===== src/rtl/flaf_phi_combiner_pkg.sv =====
// Shared FLAF definitions: combiner FSM states, accumulator sizing, Q-format
// rounding constant and saturation limits.
package flaf_phi_combiner_pkg;

    typedef enum logic [1:0] {
        ST_IDLE,
        ST_MAC,
        ST_RND,
        ST_HOLD
    } comb_state_t;

    localparam int Q_ORD_DEF = 7;
    localparam int WIDTH_DEF = 16;
    localparam int QP_DEF    = 15;

    // Headroom of clog2(q_ord) bits keeps the sum of full-scale products exact.
    function automatic int acc_width(input int width, input int q_ord);
        return 2 * width + $clog2(q_ord);
    endfunction

    function automatic longint round_const(input int qp);
        return longint'(1) << (qp - 1);
    endfunction

    function automatic longint sat_max(input int width);
        return (longint'(1) << (width - 1)) - 1;
    endfunction

    function automatic longint sat_min(input int width);
        return -(longint'(1) << (width - 1));
    endfunction

    localparam int ACC_W_DEF = acc_width(WIDTH_DEF, Q_ORD_DEF);

endpackage


===== src/rtl/flaf_phi_combiner_round_sat.sv =====
// flaf_round_sat: round-half-up of a wide accumulator down to WIDTH bits.
// Saturating clamp when FLAF_COMB_SAT_EN is defined, two's-complement wrap otherwise.
module flaf_round_sat
    import flaf_phi_combiner_pkg::*;
#(
    parameter int ACC_W = ACC_W_DEF,
    parameter int WIDTH = WIDTH_DEF,
    parameter int QP    = QP_DEF
) (
    input  logic signed [ACC_W-1:0] acc,
    output logic        [WIDTH-1:0] y
);

    localparam logic signed [ACC_W-1:0] RND_K = ACC_W'(round_const(QP));
    localparam logic        [WIDTH-1:0] Y_MAX = WIDTH'(sat_max(WIDTH));
    localparam logic        [WIDTH-1:0] Y_MIN = WIDTH'(sat_min(WIDTH));

    logic signed [ACC_W-1:0] r;
    logic        [WIDTH-1:0] y_trunc;
    logic                    unused_bits;

    assign r           = acc + RND_K;
    assign y_trunc     = r[QP +: WIDTH];
    assign unused_bits = ^{r[QP-1:0], r[ACC_W-1:QP+WIDTH]};

`ifdef FLAF_COMB_SAT_EN
    // Slice is exact only when every bit above it repeats its sign bit.
    logic [ACC_W-QP-WIDTH:0] hi;
    logic                    ovf;

    assign hi  = r[ACC_W-1:QP+WIDTH-1];
    assign ovf = !((&hi) || (~|hi));

    always_comb begin
        y = y_trunc;
        if (ovf) begin
            y = r[ACC_W-1] ? Y_MIN : Y_MAX;
        end
    end
`else
    assign y = y_trunc;
`endif

endmodule


===== src/rtl/flaf_phi_combiner.sv =====
// Sequential weighted combiner y = sum w[k]*phi[k] using one shared multiplier.
// Output saturation is enabled by defining FLAF_COMB_SAT_EN.
module flaf_phi_combiner
    import flaf_phi_combiner_pkg::*;
#(
    parameter int Q_ORD = Q_ORD_DEF,
    parameter int WIDTH = WIDTH_DEF,
    parameter int QP    = QP_DEF
) (
    input  logic                   clk,
    input  logic                   rst,
    input  logic                   in_valid,
    output logic                   in_ready,
    input  logic [Q_ORD*WIDTH-1:0] phi_packed,
    input  logic [Q_ORD*WIDTH-1:0] w_packed,
    output logic                   out_valid,
    input  logic                   out_ready,
    output logic [WIDTH-1:0]       y_out
);

    localparam int ACC_W = acc_width(WIDTH, Q_ORD);
    localparam int IDX_W = $clog2(Q_ORD);
    localparam logic [IDX_W-1:0] IDX_LAST = IDX_W'(Q_ORD - 1);

    comb_state_t state, state_nxt;

    logic        [Q_ORD*WIDTH-1:0] phi_reg;
    logic        [Q_ORD*WIDTH-1:0] w_reg;
    logic signed [ACC_W-1:0]       acc;
    logic        [IDX_W-1:0]       idx;
    logic signed [WIDTH-1:0]       phi_sel;
    logic signed [WIDTH-1:0]       w_sel;
    logic signed [2*WIDTH-1:0]     prod;
    logic        [WIDTH-1:0]       y_rs;

    assign phi_sel = phi_reg[WIDTH*int'(idx) +: WIDTH];
    assign w_sel   = w_reg[WIDTH*int'(idx) +: WIDTH];
    assign prod    = phi_sel * w_sel;

    always_ff @(posedge clk) begin
        if (rst) begin
            state <= ST_IDLE;
        end else begin
            state <= state_nxt;
        end
    end

    always_comb begin
        state_nxt = state;
        case (state)
            ST_IDLE: if (in_valid)        state_nxt = ST_MAC;
            ST_MAC:  if (idx == IDX_LAST) state_nxt = ST_RND;
            ST_RND:                       state_nxt = ST_HOLD;
            ST_HOLD: if (out_ready)       state_nxt = ST_IDLE;
            default:                      state_nxt = ST_IDLE;
        endcase
    end

    always_ff @(posedge clk) begin
        if (rst) begin
            phi_reg <= '0;
            w_reg   <= '0;
            acc     <= '0;
            idx     <= '0;
            y_out   <= '0;
        end else begin
            case (state)
                ST_IDLE: begin
                    if (in_valid) begin
                        phi_reg <= phi_packed;
                        w_reg   <= w_packed;
                        acc     <= '0;
                        idx     <= '0;
                    end
                end
                ST_MAC: begin
                    acc <= acc + {{(ACC_W-2*WIDTH){prod[2*WIDTH-1]}}, prod};
                    // Parking idx at 0 keeps the term select in range outside MAC.
                    idx <= (idx == IDX_LAST) ? '0 : idx + 1'b1;
                end
                ST_RND: y_out <= y_rs;
                default: ;
            endcase
        end
    end

    flaf_round_sat #(
        .ACC_W (ACC_W),
        .WIDTH (WIDTH),
        .QP    (QP)
    ) u_round_sat (
        .acc (acc),
        .y   (y_rs)
    );

    assign in_ready  = (state == ST_IDLE);
    assign out_valid = (state == ST_HOLD);

endmodule


===== config.mk =====
export PLATFORM = ihp-sg13g2
export DESIGN_NAME = flaf_phi_combiner
export DESIGN_NICKNAME = d
export VERILOG_FILES = /design/src/rtl/flaf_phi_combiner_pkg.sv /design/src/rtl/flaf_phi_combiner_round_sat.sv /design/src/rtl/flaf_phi_combiner.sv
export SDC_FILE = /design/constraint.sdc
export NUM_CORES = 1
export LEC_CHECK = 0
export BUFFER_PORTS_ARGS = -buffer_cell sg13g2_buf_2
export CAP_MARGIN = 20
export CELL_PAD_IN_SITES_DETAIL_PLACEMENT = 0
export CELL_PAD_IN_SITES_GLOBAL_PLACEMENT = 1
export CORE_MARGIN = 30
export CORE_UTILIZATION = 52
export CTS_BUF_LIST = sg13g2_buf_8 sg13g2_buf_16
export CTS_CLUSTER_SIZE = 7
export DETAILED_ROUTE_END_ITERATION = 7
export PLACE_DENSITY_LB_ADDON = 0.1
export SYNTH_ARGS = -nofsm -noshare
export SYNTH_HDL_FRONTEND = slang
export SYNTH_SLANG_ARGS = --single-unit

===== constraint.sdc =====
create_clock -name clk -period 13.63 [get_ports clk]
set_input_delay 1.363 -clock clk [delete_from_list [all_inputs] [get_ports clk]]
set_output_delay 1.363 -clock clk [all_outputs]
set_load 0.01 [all_outputs]

==> reports/results.ini, run 1 <==
[clocking]
clock_path_buffers=3
cts_inserted_buffers=49
post_cts_resized=0
cts_tree=built
insertion_delay_ps=290
cts_num_sinks=276
cts_hold_buf=0
clkTransAtPathRegs_ps=20
cts_max_level=3
cts_setup_buffers=0
root_buffer=buf_16

[drt]
wl_um=120000
wl_metal2_um=60200
dr_wl_metal3_um=55600
avgViaCountPerCell=6.00
drc=0
highest_layer=Metal5
wl_metal4_um=3730
postRouteAntennaNets=0
dr.pass1.iters=4
vias=28039
wl_per_cell_um=25.6
drt_iter0_markers=1269

[die]
die_height_um=380
io_pins=246
core-area_um2=101000
dieArea_um2=144000
start_util_pct=52.4
taps=0
num_rows=84
die_w_um=380

[critical_path]
timing.critical_path.buf_inv=5
cp_top_family=compound AO/OA/AOI/OAI gates
worst-path-stages=43
cp_max_fo=8
crit_type=flip-flop to flip-flop
crit_path_start_kind=flip-flop
cpPeakStageDelay_ps=620
ff2ff_path_depth=43
end_kind=flip-flop
crit_slowest_cell=a221oi_1
required_ps=13790
cp.arrival_ps=7970

[timing]
drv_fanout=0
tns_ps=0
rsz0062_at_grt=no
hold_viol=0
worst_pin_slew_ps=1000
slew_viol_final=0
period_needed_ps=7810
fin_crit_sh_pct=57.3
max_freq_mhz=128
skew_ps=13.7
max_slew_margin_pct=60.1
setup_viol=0

[final_layout]
stdcell_area_um2=57300
n_antenna_cell=0
multi_input_area_um2=34800
drive_above_1_share_pct=7.19
n_fill_cell=5966
nets=4900
syn_to_final_growth_pct=7.89
seq_area_um2=13500
fin_cells=4671

[grt]
grt_pass1_vias=28123
grt_pass1_wl_um=183000
grt_overflow_total=0
grt_use_total_pct=10.6
grt_max_degree=9
grt_antenna_before_repair=0

[logic_synthesis]
synth_cell_type_count=43
syn_area_per_cell_um2=12.5
yosysSeqAreaShare_pct=25.4
syn_inst=4242
ys.warnings.count=1
synth_area_um2=53100
synth_seq_cells=276

[min_path]
hold_class=flip-flop to flip-flop
hold_depth=2

[placement]
hpwl_um=101000
dp.cells=4621
gp_congestion=0.549
dpl-instance-area_um2=55100
port_buffers=245

[pwr]
p_leak_uw=2.96
pwr_density_cell_nw_per_um2=50.9
vdd_drop_max_v=0.00145

[run]
drv_cap=0

[run_status]
status=finished, final reports clean

## metal layers
metal | track usage, % | vias to the layer above
Metal5 | 0.0497 | -
Metal4 | 0.187 | 8
Metal3 | 18.1 | 510
Metal2 | 24.8 | 12638
Metal1 | - | 14883
## final cells by class
| cell class | instances | share of cell area, % |
|---|---|---|
| multi-input cells | 3447 | 60.6 |
| flip-flops and latches | 276 | 23.6 |
| repair buffers | 528 | 7.46 |
| clock buffers | 49 | 3.88 |
| tie cells | 276 | 3.49 |
| inverters | 94 | 0.918 |
| clock inverters | 1 | 0.0190 |
## metrics by stage
stage	hold slack (ps)	total power [uW]	util, %	setup slack (ps)
6_report	290	2920	56.6	5820
2_1_floorplan	273	1980	-	8010
5_1_grt	307	3070	56.6	5110
3_3_place_gp	284	2120	54.4	5990
3_5_place_dp	287	2130	54.4	5850
4_1_cts	294	2920	56.6	5810
## worst min-delay path: stages (launching register included)
cell,delay [ps]
dfrbpq_1,170
nand2_1,30
a21oi_1,50
## synthesized netlist by cell type (all sizes together)
cell         instances  area, um^2
and3                17         216
or4                  4        58.1
nand2              919        6700
nand3b              15         191
nand4               40         435
a21o               107        1360
xor2               149        2160
mux4                13         495
nor3                63         601
o21ai              324        2940
a221oi              68         987
or2                 41         372
nor2               311        2280
dfrbpq             276       13500
inv                 94         526
buf                423        4300
nor4                10         142
xnor2              406        5890
a22oi               77         835
tiehi                1        7.26
and2                58         526
dlygate4sd2          1        14.5
nand2b              96         871
mux2               100        1810
and4                 8         116
nor2b               67         615
nand3               78         708
a21oi              453        4160
or3                 23         292
## layout by cell type, fill, tap and decap left out, types with 68 or more instances in the layout
cell | netlist | final
a21oi_1 | 444 | 444
a22oi_1 | 77 | 77
a221oi_1 | 68 | 68
tiehi | 1 | 276
nor2_1 | 305 | 305
a21o_1 | 105 | 105
mux2_1 | 100 | 100
buf_1 | 276 | 283
nand3_1 | 78 | 78
xnor2_1 | 406 | 406
o21ai_1 | 324 | 324
nand2b_1 | 96 | 96
inv_1 | 90 | 90
buf_2 | 52 | 245
nand2_1 | 911 | 911
xor2_1 | 149 | 149
dfrbpq_1 | 276 | 276
## path summary, 6_finish.rpt
kind | startpoint | to | slack, ps
worst max-delay path | idx[1] | acc[29] | 5820
worst max register to register | idx[1] | acc[29] | 5820
worst min register to register | acc[20] | acc[20] | 290
worst min-delay path | acc[20] | acc[20] | 290
## cell families after synthesis
| group | share of synthesized area, % |
|---|---|
| compound gates | 19.4 |
| xor+xnor | 15.2 |
| simple gates | 26.6 |
| buf+inv | 9.10 |
| mux | 4.35 |
| flops | 25.4 |
| other cells | 0.0137 |
## report_power, final
part	internal (uW)	switching, uW	total, uW
sequential	1170	28.4	1200
combinational	371	561	932
clock	523	262	787
Power figures use the tool's default switching activity.
==> run 2: changes to the inputs <==
- CORE_UTILIZATION: 52 -> 44
- clock period: 13.63 -> 6.85 ns (I/O delays scaled with it)
==> reports/results.ini, run 2 (synthesis results as in run 1) <==
[timing]
drv_fanout=0  ; unchanged
max_freq_mhz=158  ; +23%
fin_crit_sh_pct=92.7  ; +35 points
worst_pin_slew_ps=591  ; -410 ps
timing.final.ws_setup_ps=503  ; -5320 ps
max_slew_margin_pct=76.4  ; +16 points
setup_viol=0  ; unchanged
fin_hold_ws_ps=292  ; +1.85 ps
slew_viol_final=0  ; unchanged
hold_viol=0  ; unchanged
skew_ps=33.4  ; +19.7 ps
period_needed_ps=6350  ; -1460 ps

[run_status]
status=finished, final reports clean

[clocking]
cts_tree=built
cts_max_level=3  ; unchanged
clock_path_buffers=3  ; unchanged
cts_num_sinks=276  ; unchanged
clkTransAtPathRegs_ps=20  ; about the same
root_buffer=buf_16
cts_hold_buf=0  ; unchanged
cts_inserted_buffers=49  ; unchanged
insertion_delay_ps=300  ; about the same

[placement]
dpl-instance-area_um2=56000  ; +1.7%
gp_congestion=0.544  ; -1.0%
hpwl_um=108000  ; +6.9%
port_buffers=245  ; unchanged
dp.cells=4722  ; +2.2%
dp_slack_ps=79.0  ; -5770 ps

[final_layout]
fin_cells=4893  ; +4.8%
layout_common_cells=910 x nand2_1, 436 x a21oi_1, 412 x buf_1
stdcell_area_um2=59500  ; +3.7%
nets=5121  ; +4.5%
layout_commonest_cell=nand2_1
n_fill_cell=7419  ; +24%
n_antenna_cell=0  ; unchanged
drive_above_1_share_pct=9.20  ; +2.0 points
syn_to_final_growth_pct=11.9

[critical_path]
cp_top_family=compound AO/OA/AOI/OAI gates
timing.critical_path.buf_inv=5  ; unchanged
crit_slowest_cell=a221oi_1
reg2reg_to=acc[29]
required_ps=7000  ; -6790 ps
crit_path_start_kind=flip-flop
r2r_slack_ps=500  ; -5320 ps
cpMostUsedCell=a221oi_1
r2r-start=idx[1]
end_kind=flip-flop
cpPeakStageDelay_ps=270  ; -350 ps
crit_type=flip-flop to flip-flop
cp_max_fo=8  ; unchanged
ff2ff_path_depth=41  ; -4.7%
cp.arrival_ps=6500  ; -1470 ps

[min_path]
min_to=acc[20]
holdCritStartpoint=acc[20]
hold_depth=2  ; unchanged
hold_class=flip-flop to flip-flop

[pwr]
vdd_drop_max_v=0.00650  ; +350%
pwr_density_cell_nw_per_um2=99.4  ; +95%
p_leak_uw=3.96  ; +34%

[grt]
grt_use_total_pct=9.63  ; -1.0 points
grt_max_degree=9  ; unchanged
grt_antenna_before_repair=0  ; unchanged
grt_pass1_vias=28611  ; +1.7%
grt_overflow_total=0  ; unchanged
grt_pass1_wl_um=190000  ; +4.0%

[die]
taps=0  ; unchanged
start_util_pct=44.5  ; -7.9 points
die_height_um=408  ; +7.3%
core-area_um2=119000  ; +18%
num_rows=91  ; +8.3%
io_pins=246  ; unchanged
dieArea_um2=166000  ; +15%
die_w_um=408  ; +7.3%

[drt]
drt_iter0_markers=1396  ; +10%
dr.pass1.iters=5  ; +1
drc=0  ; unchanged
wl_per_cell_um=26.1  ; +1.6%
avgViaCountPerCell=5.87  ; -2.2%
postRouteAntennaNets=0  ; unchanged
vias=28722  ; +2.4%
wl_um=127000  ; +6.5%

[run]
drv_cap=0  ; unchanged

## run 2: cell types whose count changed in the layout (fill, tap and decap cells not counted), moves of 8 or more
cell,before,now
buf_8,0,14
a21oi_1,444,436
a21oi_2,9,17
buf_1,283,412
buf_4,0,11
buf_2,245,312
## run 2: worst max path at each step
stage	startpoint	end	slack, ps	cells after the start
after floorplan	idx[1]	acc[29]	1230	49
after global placement	idx[1]	acc[29]	140	41
after detailed placement	idx[0]	acc[29]	80	42
after CTS	idx[0]	acc[29]	70	42
after global routing	idx[0]	acc[29]	-60	49
final	idx[1]	acc[29]	500	41
## run 2: cell type report
type	count	area, um^2	area share (%)
multi-input combinational	3447	34900	58.6
clock buffer	49	2220	3.74
inverter	94	526	0.885
sequential	276	13500	22.7
clock inverter	2	14.5	0.0244
tie	276	2000	3.37
timing repair buffer	749	6310	10.6
## run 2: stage by stage
step / power (uW) / TNS (ps) / utilization, %
final: 5910 / 0 / 49.8
after CTS: 5880 / 0 / 48.8
after global placement: 4290 / 0 / 47.0
after floorplan: 3950 / 0 / -
after global routing: 6230 / -143 / 49.8
after detailed placement: 4300 / 0 / 47.0
## run 2: power by group
group	internal, uW	switching, uW
Clock	1040	527
Combinational	805	1150
Sequential	2330	59.9
Total	4170	1740
## run 2: worst reg2reg max path, delay by kind of cell, from the launching register on
family                 cells  stage delay (ps)
AO/OA/AOI/OAI             21             2860
AND/OR/NAND/NOR            8             1110
buffers and inverters      5              790
XOR/XNOR                   4              650
multiplexers               3              550
flip-flops                 1              250
## run 2: metal layers
layer | track usage [%] | routed length [um] | vias to the layer above | part of all wire (%)
Metal4 | 0.244 | 4290 | 6 | 3.4
Metal2 | 21.9 | 62800 | 12875 | 49
Metal5 | 0 | 36 | - | 0.028
Metal1 | - | - | 15317 | -
Metal3 | 16.8 | 60300 | 524 | 47
## run 2: what timing repair did
| action | in CTS | in global routing |
|---|---|---|
| gates resized for setup | 0 | 48 |
| setup endpoints to repair | 0 | 7 |
| setup buffers | 0 | 120 |
==> run 3: changes to the inputs <==
- CORE_UTILIZATION: 44 -> 52
- clock period: 6.85 -> 7.75 ns (I/O delays scaled with it)
==> reports/results.ini, run 3 (synthesis results as in run 1) <==
[grt]
grt_use_total_pct=10.6  ; +0.96 points
grt_max_degree=9  ; unchanged
grt_overflow_total=0  ; unchanged
grt_pass1_wl_um=182000  ; -4.3%
grt_pass1_vias=27865  ; -2.6%
grt_antenna_before_repair=0  ; unchanged

[pwr]
pwr_density_cell_nw_per_um2=89.2  ; -10%
p_leak_uw=2.94  ; -26%
vdd_drop_max_v=0.00454  ; -30%

[final_layout]
syn_to_final_growth_pct=8.62
fin_cells=4716  ; -3.6%
nets=4944  ; -3.5%
final_core_util_pct=56.9  ; +7.1 points
drive_above_1_share_pct=7.42  ; -1.8 points
n_antenna_cell=0  ; unchanged
layout_commonest_cell=nand2_1
layout_common_cells=911 x nand2_1, 444 x a21oi_1, 406 x xnor2_1

[timing]
fin_crit_sh_pct=90.5  ; -2.2 points
slew_viol_final=0  ; unchanged
fin_hold_ws_ps=291  ; -1.27 ps
skew_ps=18.0  ; -15.4 ps
max_freq_mhz=143  ; -9.5%
period_needed_ps=7010  ; +663 ps
worst_pin_slew_ps=797  ; +206 ps
hold_viol=0  ; unchanged
setup_viol=0  ; unchanged
tns_ps=0  ; unchanged
rsz0062_at_grt=no
drv_fanout=0  ; unchanged
max_slew_margin_pct=68.2  ; -8.2 points

[clocking]
cts_tree=built
insertion_delay_ps=290  ; about the same
cts_num_sinks=276  ; unchanged
cts_inserted_buffers=49  ; unchanged
root_buffer=buf_16
cts_hold_buf=0  ; unchanged
clock_path_buffers=3  ; unchanged
cts_max_level=3  ; unchanged
clkTransAtPathRegs_ps=20  ; about the same

[die]
dieArea_um2=144000  ; -13%
num_rows=84  ; -7.7%
start_util_pct=52.4  ; +7.9 points
taps=0  ; unchanged
die_w_um=380  ; -6.8%
core-area_um2=101000  ; -15%
io_pins=246  ; unchanged
die_height_um=380  ; -6.8%

[critical_path]
cpMostUsedCell=o21ai_1
crit_path_start_kind=flip-flop
cpPeakStageDelay_ps=300  ; +30 ps
worst-path-stages=43  ; +4.9%
timing.critical_path.buf_inv=6  ; +1
r2r-start=idx[0]
critPathLaunch=idx[0]
required_ps=7900  ; +900 ps
ff2ff_path_depth=43  ; +4.9%
r2r_slack_ps=740  ; +240 ps
cp_top_family=compound AO/OA/AOI/OAI gates
cp.arrival_ps=7160  ; +660 ps
reg2reg_to=acc[29]
cp_max_fo=8  ; unchanged
crit_slowest_cell=dfrbpq_1
end_kind=flip-flop
crit_end=acc[29]
crit_type=flip-flop to flip-flop

[drt]
wl_per_cell_um=25.5  ; -2.1%
postRouteAntennaNets=0  ; unchanged
drc=0  ; unchanged
vias=28261  ; -1.6%
avgViaCountPerCell=5.99  ; +2.1%
wl_um=120000  ; -5.6%
dr.pass1.iters=7  ; +2
drt_iter0_markers=1358  ; -2.7%

[placement]
port_buffers=245  ; unchanged
hpwl_um=101000  ; -5.7%
dp.cells=4642  ; -1.7%
gp_congestion=0.547  ; +0.68%

[run]
drv_cap=0  ; unchanged

[min_path]
hold_class=flip-flop to flip-flop

[run_status]
status=finished, final reports clean

-- run 3: worst register-to-register path: cells and delay by family (launching register included) --
family	cells	stage delay (ps)
and+or+nand+nor	11	1480
buffers and inverters	6	1190
muxes	4	800
xor gates and xnor gates	6	1030
AOI/OAI and AO/OA	16	2090
DFF	1	300
-- run 3: where the power goes --
| group | switching [uW] | internal, uW | total (uW) |
|---|---|---|---|
| Combinational | 991 | 665 | 1660 |
| Clock | 462 | 920 | 1380 |
| Sequential | 53.0 | 2060 | 2110 |
| Total | 1510 | 3640 | 5150 |
-- run 3: layout make-up --
cell class / instances / area, um^2
clock buffers: 49 / 2220
clock inverters: 2 / 14.5
fillers: 5994 / 43600
inverters: 94 / 526
multi-input cells: 3447 / 34800
flip-flops and latches: 276 / 13500
tie cells: 276 / 2000
repair buffers: 572 / 4650
-- run 3: routing by layer --
layer / GRT usage [%] / vias to the layer above / wire length (um)
Metal3: 17.8 / 551 / 55400
Metal5: 0 / - / 17
Metal4: 0.234 / 2 / 4510
Metal1: - / 14965 / -
Metal2: 25.0 / 12743 / 60400
-- run 3: how the worst min path moves through the flow --
stage,depth (start not counted),to,slack (ps),from
after global routing,2,acc[20],310,acc[20]
after global placement,2,w_reg[37],290,w_reg[37]
after CTS,2,acc[20],290,acc[20]
after detailed placement,2,acc[20],290,acc[20]
after floorplan,2,acc[20],270,acc[20]
final,2,acc[20],290,acc[20]
-- run 3: repair_timing --
action,4_1_cts,5_1_grt
setup endpoints to repair,0,4
endpoints found under the hold margin,0,0
setup buffers,0,23
gates resized for setup,0,5
-- run 3: metrics by stage --
step | worst slack [ps] | instance area [um^2] | total power (uW)
finish | 740 | 57700 | 5150
global route | 17.3 | 57700 | 5410
CTS | 405 | 57500 | 5140
detailed placement | 428 | 55300 | 3760
global placement | 600 | 55300 | 3740
floorplan | 2130 | 55100 | 3490
